[src/rtl/cla_nibble_serial_adder.sv]
`default_nettype none
// ============================================================================
// Module      : cla_nibble_serial_adder
// Description : Multi-cycle W-bit adder (W = 4*NIBBLES) that reuses a single
//               4-bit carry-lookahead slice once per clock, LSB nibble first.
//               Chains carry between nibbles and accumulates the block-level
//               propagate/generate. start/ready/done handshake.
// Revision    : 1.0 - initial release
// ============================================================================
module cla_nibble_serial_adder #(
  parameter int NIBBLES = 4
) (
  input  logic                   clk,
  input  logic                   rst,
  input  logic                   start,
  input  logic [4*NIBBLES-1:0]   in1,
  input  logic [4*NIBBLES-1:0]   in2,
  input  logic                   cin,
  output logic                   ready,
  output logic                   done,
  output logic [4*NIBBLES-1:0]   sum,
  output logic                   cout,
  output logic                   p,
  output logic                   g,
  output logic                   ovf
);

  localparam int c_W  = 4 * NIBBLES;
  localparam int c_IW = (NIBBLES > 1) ? $clog2(NIBBLES) : 1;
  localparam logic [c_IW-1:0] c_LAST = c_IW'(NIBBLES - 1);

  localparam logic [1:0] c_IDLE = 2'd0;
  localparam logic [1:0] c_RUN  = 2'd1;
  localparam logic [1:0] c_DONE = 2'd2;

  logic [1:0]      r_state;
  logic [1:0]      w_next_state;
  logic            w_ready;
  logic            w_done;
  logic            w_accept;

  logic [c_W-1:0]  r_a;
  logic [c_W-1:0]  r_b;
  logic            r_carry;
  logic [c_IW-1:0] r_idx;
  logic            r_pacc;
  logic            r_gacc;
  logic [c_W-1:0]  r_sum;
  logic            r_cout;
  logic            r_p;
  logic            r_g;
  logic            r_ovf;

  // Shared slice signals
  logic [3:0]      w_a_nib;
  logic [3:0]      w_b_nib;
  logic [3:0]      w_bp;
  logic [3:0]      w_bg;
  logic [3:0]      w_c;
  logic [3:0]      w_ns;
  logic            w_np;
  logic            w_ng;
  logic            w_nc;
  logic            w_pacc_nxt;
  logic            w_gacc_nxt;
  logic [c_IW+1:0] w_base;

  assign w_base  = {r_idx, 2'b00};
  assign w_a_nib = r_a[w_base +: 4];
  assign w_b_nib = r_b[w_base +: 4];

  // 4-bit lookahead slice: bit carries, nibble sum, nibble propagate/generate
  always_comb begin
    w_bp = w_a_nib ^ w_b_nib;
    w_bg = w_a_nib & w_b_nib;
    w_c[0] = r_carry;
    w_c[1] = w_bg[0] | (w_bp[0] & r_carry);
    w_c[2] = w_bg[1] | (w_bp[1] & w_bg[0]) | (w_bp[1] & w_bp[0] & r_carry);
    w_c[3] = w_bg[2] | (w_bp[2] & w_bg[1]) | (w_bp[2] & w_bp[1] & w_bg[0])
           | (w_bp[2] & w_bp[1] & w_bp[0] & r_carry);
    w_ns = w_bp ^ w_c;
    w_np = &w_bp;
    w_ng = w_bg[3] | (w_bp[3] & w_bg[2]) | (w_bp[3] & w_bp[2] & w_bg[1])
         | (w_bp[3] & w_bp[2] & w_bp[1] & w_bg[0]);
    w_nc = w_ng | (w_np & r_carry);
    w_pacc_nxt = r_pacc & w_np;
    w_gacc_nxt = w_ng | (w_np & r_gacc);
  end

  // State register
  always_ff @(posedge clk or posedge rst) begin
    if (rst) r_state <= c_IDLE;
    else     r_state <= w_next_state;
  end

  // Next-state logic
  always_comb begin
    w_next_state = r_state;
    case (r_state)
      c_IDLE:  if (start) w_next_state = c_RUN;
      c_RUN:   if (r_idx == c_LAST) w_next_state = c_DONE;
      c_DONE:  w_next_state = start ? c_RUN : c_IDLE;
      default: w_next_state = c_IDLE;
    endcase
  end

  // Handshake outputs decoded from state
  always_comb begin
    w_ready = 1'b0;
    w_done  = 1'b0;
    case (r_state)
      c_IDLE:  w_ready = 1'b1;
      c_DONE:  begin w_ready = 1'b1; w_done = 1'b1; end
      default: begin w_ready = 1'b0; w_done = 1'b0; end
    endcase
  end

  assign w_accept = w_ready & start;

  // Datapath: operand capture, per-nibble accumulation, final flag capture
  always_ff @(posedge clk or posedge rst) begin
    if (rst) begin
      r_a     <= '0;
      r_b     <= '0;
      r_carry <= 1'b0;
      r_idx   <= '0;
      r_pacc  <= 1'b0;
      r_gacc  <= 1'b0;
      r_sum   <= '0;
      r_cout  <= 1'b0;
      r_p     <= 1'b0;
      r_g     <= 1'b0;
      r_ovf   <= 1'b0;
    end else if (w_accept) begin
      r_a     <= in1;
      r_b     <= in2;
      r_carry <= cin;
      r_idx   <= '0;
      r_pacc  <= 1'b1;
      r_gacc  <= 1'b0;
      r_sum   <= '0;
      r_cout  <= 1'b0;
      r_p     <= 1'b0;
      r_g     <= 1'b0;
      r_ovf   <= 1'b0;
    end else if (r_state == c_RUN) begin
      r_sum[w_base +: 4] <= w_ns;
      r_carry <= w_nc;
      r_pacc  <= w_pacc_nxt;
      r_gacc  <= w_gacc_nxt;
      if (r_idx == c_LAST) begin
        // Index parks on the last nibble; flags come from this final slice
        r_cout <= w_nc;
        r_p    <= w_pacc_nxt;
        r_g    <= w_gacc_nxt;
        r_ovf  <= (r_a[c_W-1] == r_b[c_W-1]) && (w_ns[3] != r_a[c_W-1]);
      end else begin
        r_idx <= r_idx + c_IW'(1);
      end
    end
  end

  assign ready = w_ready;
  assign done  = w_done;
  assign sum   = r_sum;
  assign cout  = r_cout;
  assign p     = r_p;
  assign g     = r_g;
  assign ovf   = r_ovf;

endmodule
`default_nettype wire

[config.mk]
export PLATFORM = asap7
export DESIGN_NAME = cla_nibble_serial_adder
export DESIGN_NICKNAME = d
export VERILOG_FILES = /design/src/rtl/cla_nibble_serial_adder.sv
export SDC_FILE = /design/constraint.sdc
export NUM_CORES = 1
export LEC_CHECK = 0
export BUFFER_PORTS_ARGS = -buffer_cell BUFx4_ASAP7_75t_R
export CORE_MARGIN = 1.2
export CORE_UTILIZATION = 40
export CORNER = TC
export DETAILED_ROUTE_END_ITERATION = 7
export HOLD_SLACK_MARGIN = 10.0
export PLACE_DENSITY = 0.6
export SLEW_MARGIN = 30
export SYNTH_ARGS = -nofsm -noshare
export SYNTH_HDL_FRONTEND = slang
export SYNTH_SLANG_ARGS = --single-unit
[constraint.sdc]
# times in ps, capacitances in fF
create_clock -name clk -period 453 [get_ports clk]
set_input_delay 22.65 -clock clk [delete_from_list [all_inputs] [get_ports clk]]
set_output_delay 22.65 -clock clk [all_outputs]
set_load 0.5 [all_outputs]
Word level (Yosys, flattened, before mapping):

Index checks and enable logic that the tools add are counted.

* register bits after elaboration: 59
* bits in latches: 0
* memory bits (writable): 0
* memory bits (read-only): 0
* input port bits: 36
* output and inout bits: 22
* word-level logic and storage cells: 97
* memories: 0

* add/subtract/negate cells: 2
* multipliers: 0
* divide/modulo/power cells: 0
* magnitude comparators: 0
* eq/ne operators: 8
* shift-type cells: 4
* mux-type cells: 30
* bitwise operators: 32
* reduce and logical (&&, ||, !) cells: 9

Operators with widths (number)
* 2-to-1 mux 16 bit: 2
* indexed part select 16 x 5 -> 4 bit: 2
* 2-to-1 mux 1 bit: 21
* AND 1 bit: 18
* bitwise mux 16 bit: 1
* variable shift 4 x 6 -> 16 bit (first input constant): 1
* indexed part select 4 x 6 -> 16 bit: 1
* bitwise OR 1 bit: 11
* 2-to-1 mux 2 bit: 5
* bitwise XOR 4 bit: 2
* != test 2 bit (second input constant): 3
* negator 4 -> 6 bit: 1
* one-hot mux 2 bit (3 select lines): 1
* AND reduction 2 bit: 3
* AND 4 bit: 1
* == test 2 bit (second input constant): 2
* AND reduction 4 bit: 1
* nonzero test 2 bit: 2
* adder 2 x 1 -> 2 bit (second input constant): 1
* == test 2 x 1 -> 1 bit (second input constant): 1
* logical NOT 2 bit: 1
* OR reduction 2 bit: 1
* == test 1 bit: 1
* logical AND 1 bit: 1
* != test 1 bit: 1

Logic depth before layout (Yosys ltp):

Gate-level depths: netlist of run 1.

* depth after elaboration: 12
* gate-level depth with buffers: 11
* depth with buffers taken out: 9

Worst setup path before layout of run 1:

Ideal clock, no wire load.

* path kind: register to register
* start: reg r_idx[1]
* end: reg r_ovf (netlist: ovf)
* setup time: 28.0 ps
* data arrival time: 364.2 ps
* data required time: 425.0 ps
* path slack: 60.8 ps
* stages on the path, launching flop included: 12
* path buffers: 2
* clock period less this slack: 392.2 ps
* cell sequence: DFFASRHQNx1 BUFx6f NAND2x1 OA211x2 AO21x1 BUFx2 FAx1 INVx1 MAJx2 OA211x2 OR5x1 NAND3x1

* longest elaborated chain between the ends: 12
* elaborated cells between the ends (all ways): 21
* those cells by class: 2 x eq/ne; 2 x shift; 3 x mux; 11 x bitwise; 3 x reduce/logical

Ends and longest elaborated chain
* start, declared: line 45 `logic [c_IW-1:0] r_idx;`
* start signal, assigned: line 158 `r_idx <= r_idx + c_IW'(1);`
* indexed part select 16 x 5 -> 4 bit (on tied branches): line 69, 70
* bitwise XOR 4 bit or AND 4 bit (tied branches): line 74, 75
* AND 1 bit (on tied branches): line 79, 80
* bitwise OR 1 bit (tied with other cells): line 79 `w_c[3] = w_bg[2] | (w_bp[2] & w_bg[1]) | (w_bp[2] & w_bp[1] & w_bg[0])`
* bitwise OR 1 bit or AND 1 bit (tied branches): line 79, 80
* bitwise OR 1 bit: line 80 `| (w_bp[2] & w_bp[1] & w_bp[0] & r_carry);`
* bitwise XOR 4 bit: line 81 `w_ns = w_bp ^ w_c;`
* != test 1 bit: line 156 `r_ovf <= (r_a[c_W-1] == r_b[c_W-1]) && (w_ns[3] != r_a[c_W-1]);`
* logical AND 1 bit: line 156
* 2-to-1 mux 1 bit: line 151 `if (r_idx == c_LAST) begin`
* 2-to-1 mux 1 bit: line 146 `end else if (r_state == c_RUN) begin`
* 2-to-1 mux 1 bit: line 134 `end else if (w_accept) begin`
* end signal, assigned: line 156
* end, declared: line 52 `logic r_ovf;`

Several ways; a longest one is shown, not always the timed one. The select of a mux whose other input is x is not followed.
A chain may end at the register's enable or synchronous reset.

Worst setup path after layout of run 1:

Same ends and word-level chain as after synthesis.

==> run metrics, run 1 <==
status=finished clean; crit-path leading delay family=simple AND/OR/NAND/NOR gates; VDD IR-drop max=approximately 7.3 mV; Final setup viols=0; R2R cell count=10; crit path kind=flop to flop; Final TNS setup=0 ps; LEAKAGE=roughly 0.042 uW; area of the multi-input gates=a little under 20 sq um; worst endpoint required time=about 500 ps; grt ovf=0; die width=13.00 um; hpwl dp=between 600 and 700 um; ys flop type=DFFASRHQNx1; CP Depth=10; FMAX=2.441 GHz; htree depth=3; post-route ant nets=0; switching part of the total=39.43%; share of cells above drive strength 1=a little under half; minimum clock period=around 410 ps; Cell Area, Placed=approximately 55 sq um; Ys Warns=1; clk root buf=BUFx2; syn avg cell area=about 0.14 sq um; Seq pwr share=about 30%; hold_buf cts=57; post-layout util=between 50% and 60%; R2R setup slack=43 ps; WL per Instance=1.564 um; Rel. slew slack=about 36%; Register Area=approximately 22 sq um; buffers plus inverters on the worst setup path=2; post_cts resized=0; endpoints failing hold=0; HP Class=primary input to asynchronous set/reset pin; CP Launch Type=flop; Core ar.=about 110 sq um; Setup Skew=approximately 4.6 ps; clock buffer depth=2; CTS tree=built; Synth Register Bits=59; library cells used by synthesis=28; ys async rst share=100.0%; Port Buf Inserts=57; FILL cells=617; Detailed Routing Iterations Pass 1=3; dpl ws=~42 ps; post-route insts no fill=between 500 and 600; maxcap violations=0; slowest CP cell=DFFASRHQNx1; WP data arrival=between 400 and 500 ps; Seq/Total Area, Yosys=49.74%; Cell Area, Synth=between 40 and 50 sq um; WL final=~880 um; crit-path max cell delay=~91 ps; Final Cycle Share=90.43%; final setup margin=43.34 ps; RR Startpoint=r_idx[1]; dpl cells=approximately 500; DRC=0; antenna diode count=0; design area=approximately 60 sq um; Iteration-0 DRC Markers=96; Initial Util=between 40% and 50%; GPL Wtd Cong=between 0.5 and 0.6; RSZ-0062 raised after global routing=false; clock sink total=slightly below 60; Vias=~3200; P_sw=just under 400 uW; Clk pwr share=between 8 and 9%; Pint=598.4 uW; global-route wire length before repair=1438 um; worst-path cell chain=BUFx3 > OR2x2 > OAI21x1 > AO21x1 > FAx1 > INVx1 > MAJx2 > OA211x2 > OR5x1 > NAND3x1; Comb power frac=between 60% and 70%; number of global-route vias before repair=about 3100; postcts setup bufs=0; All-Layer GR Usage=under 10%; total CTS buffers=9; CP max FO=9; r2r endpoint=ovf; vias per std cell=a little under 6; max-slew violations=0; Syn Inst Count=around 310; Placement Rows=38; DIE HEIGHT=approximately 13 um; Slew @ Worst Pin=approximately 200 ps; DIE AREA=around 170 sq um; I/O Pins=a little under 60; clock latency on the worst-skew pair=just over 60 ps; PD cells=about 17000 nW/um^2; Nets=519; largest net degree at the start of global routing=73; Worst Setup End Kind=flop; Reg clk slew, reported paths=between 20 and 30 ps; synth-to-layout area growth=32.91%
-- cell usage after synthesis, types with 2 or more instances --
| master | instances | share of area, % |
|---|---|---|
| AND2x2 | 4 | 0.78 |
| AND3x1 | 14 | 2.7 |
| AO21x1 | 24 | 4.7 |
| AO21x2 | 2 | 0.45 |
| BUFx2 | 11 | 1.8 |
| BUFx3 | 2 | 0.39 |
| BUFx6f | 3 | 0.97 |
| DFFASRHQNx1 | 59 | 50 |
| INVx1 | 42 | 4.1 |
| MAJx2 | 6 | 1.8 |
| NAND2x1 | 36 | 7.0 |
| NOR2x1 | 4 | 0.78 |
| OA211x2 | 14 | 3.6 |
| OA21x2 | 38 | 8.6 |
| OAI21x1 | 11 | 2.9 |
| OR2x2 | 17 | 3.3 |
| OR2x4 | 2 | 0.52 |
| OR3x1 | 8 | 1.6 |
| XNOR2x2 | 2 | 0.71 |
| XOR2x2 | 4 | 1.4 |
-- power groups by stage --
stage	clock network, uW	logic [uW]	registers (uW)
after floorplan	0	535	288
final	83.2	615	290
after detailed placement	0	609	296
after global routing	90.1	647	295
after global placement	0	604	297
after CTS	85.2	619	292
-- state kept, by name, indices dropped and copies added (netlist names) --
register  flops
r_pacc        1
sum          16
r_b          16
g             1
r_carry       1
p             1
r_a          16
r_idx         2
r_gacc        1
ovf           1
r_state       2
cout          1
-- how the worst max path moves through the flow --
stage,from,endpoint,slack (ps)
finish,r_idx[1],ovf,43
global placement,r_idx[1],ovf,48
floorplan,r_idx[1],ovf,61
CTS,r_idx[1],ovf,43
detailed placement,r_idx[1],ovf,42
global route,r_idx[1],ovf,34
-- layout by cell type (no fill, tap or decap) --
master        n
BUFx2        69
DFFASRHQNx1  59
TIEHIx1      59
BUFx4        57
INVx1        41
OA21x2       38
NAND2x1      36
AO21x1       24
OR2x2        17
AND3x1       14
OA211x2      14
OAI21x1      11
OR3x1         8
MAJx2         6
AND2x2        4
XOR2x2        4
NOR2x1        4
BUFx3         3
AO21x2        2
OR2x4         2
XNOR2x2       2
INVx2         1
OR4x1         1
AOI211x1      1
OR5x1         1
NAND3x1       1
AO221x1       1
INVx3         1
FAx1          1
BUFx8         1
BUFx6f        1
-- cells by family (layout without fill, tap and decap cells) --
kind of cell | after synthesis | count (layout) | share of synthesized area (%)
buf+inv | 59 | 174 | 7.361
compound gates | 91 | 91 | 20.95
xor+xnor | 6 | 6 | 2.140
simple gates | 88 | 88 | 17.51
other cells | 1 | 59 | 0.09728
fa+ha+maj | 7 | 7 | 2.205
flops | 59 | 59 | 49.74
-- area by class of cell --
class | count | area share [%]
tie cells | 59 | 4.318
clock buffers | 13 | 1.757
repair buffers | 118 | 17.37
flip-flops and latches | 59 | 37.42
inverters | 43 | 3.220
multi-input cells | 192 | 32.20
well taps | 76 | 3.708
-- metrics by stage --
| stage | hold slack, ps | total power, uW |
|---|---|---|
| after floorplan | 33.32 | 823.2 |
| after global placement | 57.22 | 901.1 |
| after detailed placement | 57.42 | 905.6 |
| after CTS | 16.22 | 995.4 |
| after global routing | 12.68 | 1032 |
| final | 16.35 | 988.1 |
-- routing by layer --
layer,GRT usage [%],routed length (um),vias to the layer above
M6,0,0,0
M1,-,-,1296
M4,2.479,72,38
M5,3.265,38,0
M3,12.92,420,146
M7,0,0,-
M2,14.57,345,1766
-- worst register-to-register path: cells and delay by family (launching register included) --
family	cells	stage delay [ps]
AOI/OAI and AO/OA	3	83
adders and majority gates	2	67
buffers and inverters	2	57
DFF	1	91
and+or+nand+nor	3	94
No activity file was read; power rests on OpenSTA's default activity.
==> inputs of run 2 (changes only) <==
--- a/config.mk
+++ b/config.mk
@@ -11,7 +11,7 @@
 export CORNER = TC
 export DETAILED_ROUTE_END_ITERATION = 7
 export HOLD_SLACK_MARGIN = 10.0
-export PLACE_DENSITY = 0.6
+export PLACE_DENSITY = 0.63
 export SLEW_MARGIN = 30
 export SYNTH_ARGS = -nofsm -noshare
 export SYNTH_HDL_FRONTEND = slang
==> run metrics, run 2 (same netlist as run 1, synthesis figures left out) <==
maxcap violations=0 (unchanged); antenna diode count=0 (unchanged); hold_ws=19.13 ps (+2.779 ps); minimum clock period=409.6 ps (-0.09660 ps); status=finished clean; CP max FO=23 (+14); clock sink total=59 (unchanged); vias per std cell=5.826 (+0.51%); die width=13.00 um (unchanged); Port Buf Inserts=57 (unchanged); synth-to-layout area growth=34.21%; commonest non-fill, non-tap cell in the layout=BUFx2; FMAX=2.442 GHz (about the same); clock latency on the worst-skew pair=61 ps (about the same); GPL Wtd Cong=0.5700 (+4.1%); buffers plus inverters on the worst setup path=3 (+1); Register Area=22.37 sq um (unchanged); htree depth=3 (unchanged); worst endpoint required time=494 ps (about the same); Placement Rows=38 (unchanged); I/O Pins=58 (unchanged); Slew @ Worst Pin=175.5 ps (-29.16 ps); crit-path leading delay family=buffers and inverters; hold_buf cts=57 (unchanged); Final setup viols=0 (unchanged); LEAKAGE=0.04268 uW (+2.0%); VDD IR-drop max=6.738 mV (-8.3%); DIE HEIGHT=13.00 um (unchanged); total CTS buffers=9 (unchanged); largest net degree at the start of global routing=73 (unchanged); hpwl dp=626.1 um (-0.92%); slowest CP cell=DFFASRHQNx1; crit path kind=flop to flop; FILL cells=592 (-4.1%); Core ar.=108.0 sq um (unchanged); Detail Route M3 WL=412 um (-1.9%); highest routed metal layer=M5; grt ovf=0 (unchanged); Final TNS setup=0 ps (unchanged); WL final=871 um (-0.57%); WL per Instance=1.547 um (-1.1%); DRC=0 (unchanged); post-route ant nets=0 (unchanged); max-slew violations=0 (unchanged); DIE AREA=169.1 sq um (unchanged); M2 wire length=354 um (+2.6%); PD cells=16880 nW/um^2 (+2.1%); total power=1018 uW (+3.1%); RSZ-0062 raised after global routing=false; dpl ws=44.99 ps (+2.618 ps); clock buffer depth=2 (unchanged); Reg clk slew, reported paths=28 ps (+2 ps); postcts setup bufs=0 (unchanged); commonest cells after routing, fill and taps aside=69 x BUFx2, 59 x DFFASRHQNx1, 59 x TIEHIx1; Iteration-0 DRC Markers=82 (-15%); global-route wire length before repair=1404 um (-2.4%); Detailed Routing Iterations Pass 1=4 (+1); Worst Setup End Kind=flop; Cell Area, Placed=54.56 sq um (unchanged); final setup margin=43.43 ps (+0.09660 ps); CP Launch Type=flop; area of the multi-input gates=19.25 sq um (unchanged); number of global-route vias before repair=3042 (-3.2%); Initial Util=41.62% (unchanged); clk root buf=BUFx2; HP Class=primary input to flop; CTS tree=built; Vias=3280 (+1.0%); Nets=519 (unchanged); Setup Skew=5.053 ps (+0.4363 ps); Final Cycle Share=90.41% (about the same); endpoints failing hold=0 (unchanged); M4 WL post-DR=75 um (+4.2%); All-Layer GR Usage=6.512% (-0.22 points); crit-path max cell delay=65 ps (-26 ps); design area=60.35 sq um (+0.98%); share of cells above drive strength 1=46.20% (+0.33 points); worst-path cell chain=BUFx3 > INVx2 > OAI21x1 > AO21x1 > FAx1 > INVx1 > MAJx2 > OA211x2 > OR5x1 > NAND3x1; post_cts resized=0 (unchanged); Rel. slew slack=45.16% (+9.1 points); WP data arrival=451 ps (about the same)
run 2: cell count changes in the layout (fill, tap and decap cells not counted), sizes merged:
cell / change
BUF: +3
run 2: path summary, 6_finish.rpt:
kind | start | endpoint | slack (ps) | cells after the start
hold / removal | in2[10] | r_b[10] | 19 | 4
min in group asynchronous | rst | r_b[15] | 20 | 3
setup reg to reg | r_idx[1] | ovf | 43 | 10
hold reg to reg | sum[4] | sum[4] | 67 | 2
setup / recovery | r_idx[1] | ovf | 43 | 10
max in group asynchronous | rst | r_a[1] | 391 | 3
run 2: layout make-up:
class / count / area share [%]
sequential: 59 / 37.06
multi-input combinational: 192 / 31.89
timing repair buffer: 118 / 17.20
tie: 59 / 4.276
tap: 76 / 3.672
inverter: 43 / 3.189
clock buffer: 16 / 2.706
run 2: metal layers:
metal | global-route usage (%) | vias to the layer above
M1 | - | 1299
M2 | 14.95 | 1805
M3 | 12.09 | 146
M4 | 2.860 | 30
M5 | 2.258 | 0
M6 | 0 | 0
M7 | 0 | -
run 2: power breakdown:
| part | switching [uW] | internal, uW | leakage [uW] |
|---|---|---|---|
| logic | 302 | 319 | 0.0304 |
| registers | 40.7 | 246 | 0.0104 |
| clock network | 51.7 | 59.1 | 0.00191 |
| total | 394 | 624 | 0.0427 |
run 2: worst reg2reg max path, stage delays in order (launching register included):
cell and delay [ps]:
DFFASRHQNx1 65, BUFx3 43, INVx2 34, OAI21x1 15, AO21x1 39, FAx1 41
INVx1 18, MAJx2 29, OA211x2 36, OR5x1 51, NAND3x1 19
run 2: stage by stage:
step                utilization (%)  std cells
finish                        55.86        563
global route                  55.86        563
floorplan                         -        369
detailed placement            50.50        490
global placement              50.49        490
CTS                           55.86        563
==> inputs of run 3 (changes only) <==
--- a/config.mk
+++ b/config.mk
@@ -11,7 +11,7 @@
 export CORNER = TC
 export DETAILED_ROUTE_END_ITERATION = 7
 export HOLD_SLACK_MARGIN = 10.0
-export PLACE_DENSITY = 0.63
+export PLACE_DENSITY = 0.66
 export SLEW_MARGIN = 30
 export SYNTH_ARGS = -nofsm -noshare
 export SYNTH_HDL_FRONTEND = slang
==> constraint.sdc (replaced) <==
# times in ps, capacitances in fF
create_clock -name clk -period 370 [get_ports clk]
set_input_delay 18.5 -clock clk [delete_from_list [all_inputs] [get_ports clk]]
set_output_delay 18.5 -clock clk [all_outputs]
set_load 0.5 [all_outputs]
==> run metrics, run 3 (same netlist as run 1, synthesis figures left out) <==
Nets=536 (+3.3%); Reg clk slew, reported paths=29 ps (about the same); Final setup viols=0 (unchanged); dpl cells=498 (+1.6%); htree depth=3 (unchanged); vias per std cell=5.812 (-0.24%); DRC=0 (unchanged); RR Startpoint=r_idx[1]; endpoints failing hold=0 (unchanged); die width=13.00 um (unchanged); highest routed metal layer=M5; Critical Path End=ovf; commonest cells after routing, fill and taps aside=77 x BUFx2, 59 x DFFASRHQNx1, 59 x TIEHIx1; CP startpoint=r_idx[1]; DIE AREA=169.1 sq um (unchanged); Comb power frac=62.2% (+1.3 points); Vias=3365 (+2.6%); area of the multi-input gates=19.25 sq um (unchanged); Cell Area, Placed=55.32 sq um (+1.4%); minimum clock period=359.0 ps (-50.55 ps); Slew @ Worst Pin=173.6 ps (-1.879 ps); crit path kind=flop to flop; M2 wire length=358 um (+1.1%); Detail Route M3 WL=452 um (+9.7%); CTS tree=built; WL final=902 um (+3.6%); final setup margin=10.98 ps (-32.45 ps); All-Layer GR Usage=6.760% (+0.25 points); global-route wire length before repair=1464 um (+4.3%); LEAKAGE=0.04427 uW (+3.7%); largest net degree at the start of global routing=73 (unchanged); CP Launch Type=flop; post-route ant nets=0 (unchanged); max-slew violations=0 (unchanged); Pint=800.3 uW (+28%); commonest non-fill, non-tap cell in the layout=BUFx2; crit-path max cell delay=63 ps (-2 ps); clock sink total=59 (unchanged); M4 WL post-DR=62 um (-17%); Detailed Routing Iterations Pass 1=4 (unchanged); Core ar.=108.0 sq um (unchanged); post-route insts no fill=579 (+2.8%); slowest CP cell=DFFASRHQNx1; HP Class=primary input to asynchronous set/reset pin; P_sw=493.2 uW (+25%); Worst Setup End Kind=flop; Clk pwr share=10.5% (-0.4 points); CP Depth=9 (-1); PD cells=20960 nW/um^2 (+24%); crit-path leading delay family=compound AO/OA/AOI/OAI gates; clock buffer depth=2 (unchanged); Initial Util=41.62% (unchanged); FMAX=2.785 GHz (+14%); most frequent CP cell=OA211x2; Final TNS setup=0 ps (unchanged); Register Area=22.37 sq um (unchanged); total CTS buffers=9 (unchanged); FILL cells=618 (+4.4%); GPL Wtd Cong=0.5538 (-2.8%); clock latency on the worst-skew pair=61 ps (about the same); r2r endpoint=ovf; R2R setup slack=11 ps (-32 ps); R2R cell count=9 (-1); clk root buf=BUFx2; antenna diode count=0 (unchanged); buffers plus inverters on the worst setup path=2 (-1); Port Buf Inserts=57 (unchanged); WL per Instance=1.558 um (+0.70%); Seq pwr share=27.3% (-0.9 points); synth-to-layout area growth=37.26%; Placement Rows=38 (unchanged); worst endpoint required time=412 ps (-82 ps); post_cts resized=0 (unchanged); hold_ws=14.54 ps (-4.589 ps); CP max FO=20 (-13%); Setup Skew=4.903 ps (-0.1497 ps); switching part of the total=38.13% (-0.60 points); worst-path cell chain=BUFx6f > BUFx3 > NAND2x1 > OA211x2 > AO21x2 > MAJx2 > OA211x2 > OR5x1 > NAND3x1; Final Cycle Share=97.03% (+6.6 points); grt ovf=0 (unchanged); share of cells above drive strength 1=47.91% (+1.7 points); WP data arrival=401 ps (-50 ps); hpwl dp=626.8 um (+0.11%); RSZ-0062 raised after global routing=false; design area=61.72 sq um (+2.3%); maxcap violations=0 (unchanged); VDD IR-drop max=8.373 mV (+24%); status=finished clean; DIE HEIGHT=13.00 um (unchanged); Rel. slew slack=45.75% (+0.59 points); I/O Pins=58 (unchanged); number of global-route vias before repair=3174 (+4.3%); Iteration-0 DRC Markers=141 (+72%); dpl ws=13.59 ps (-31.41 ps)
-- run 3: changes by cell type in the layout (fill, tap and decap cells not counted), sizes merged --
cell	before	now
BUF	134	150
-- run 3: per-layer routing --
metal	up-vias	GRT usage (%)
M6	0	0
M1	1332	-
M7	-	0
M5	0	2.676
M4	31	2.264
M2	1867	14.79
M3	135	13.45
-- run 3: power groups by stage --
stage / clock (uW) / sequential, uW / combinational (uW)
floorplan: 0 / 352 / 659
global placement: 0 / 360 / 786
detailed placement: 0 / 359 / 794
CTS: 138 / 353 / 806
global route: 145 / 358 / 844
finish: 136 / 353 / 805
-- run 3: layout make-up --
| class | count | share of cell area [%] |
|---|---|---|
| sequential | 59 | 36.24 |
| multi-input combinational | 192 | 31.18 |
| timing repair buffer | 135 | 19.11 |
| tie | 59 | 4.181 |
| tap | 76 | 3.591 |
| inverter | 43 | 3.118 |
| clock buffer | 15 | 2.575 |
-- run 3: stage by stage --
stage	total power [uW]	util, %
2_1_floorplan	1011	-
3_3_place_gp	1146	51.19
3_5_place_dp	1153	51.20
4_1_cts	1296	56.52
5_1_grt	1347	57.13
6_report	1294	57.13
-- run 3: timing repair --
action | in CTS | in global routing
endpoints found under the hold margin | 92 | 9
setup endpoints to repair | 0 | 0
hold buffers | 57 | 9
setup buffers | 0 | 0
-- run 3: worst reg2reg max path, delay by kind of cell, from the launching register on --
| family | cells | stage delay, ps |
|---|---|---|
| buffers and inverters | 2 | 63 |
| AO/OA/AOI/OAI | 3 | 106 |
| AND/OR/NAND/NOR | 3 | 75 |
| adder cells (fa/ha/maj) | 1 | 33 |
| flip-flops | 1 | 63 |
-- run 3: worst min-delay path by stage --
| stage | from | end | slack [ps] | cells after the start |
|---|---|---|---|---|
| final | rst | sum[3] | 15 | 3 |
| after global routing | in2[14] | r_b[14] | 10 | 4 |
| after CTS | in1[12] | r_a[12] | 12 | 4 |
| after detailed placement | in2[1] | r_b[1] | 53 | 2 |
| after global placement | in2[9] | r_b[9] | 53 | 2 |
| after floorplan | in1[0] | r_a[0] | 29 | 1 |
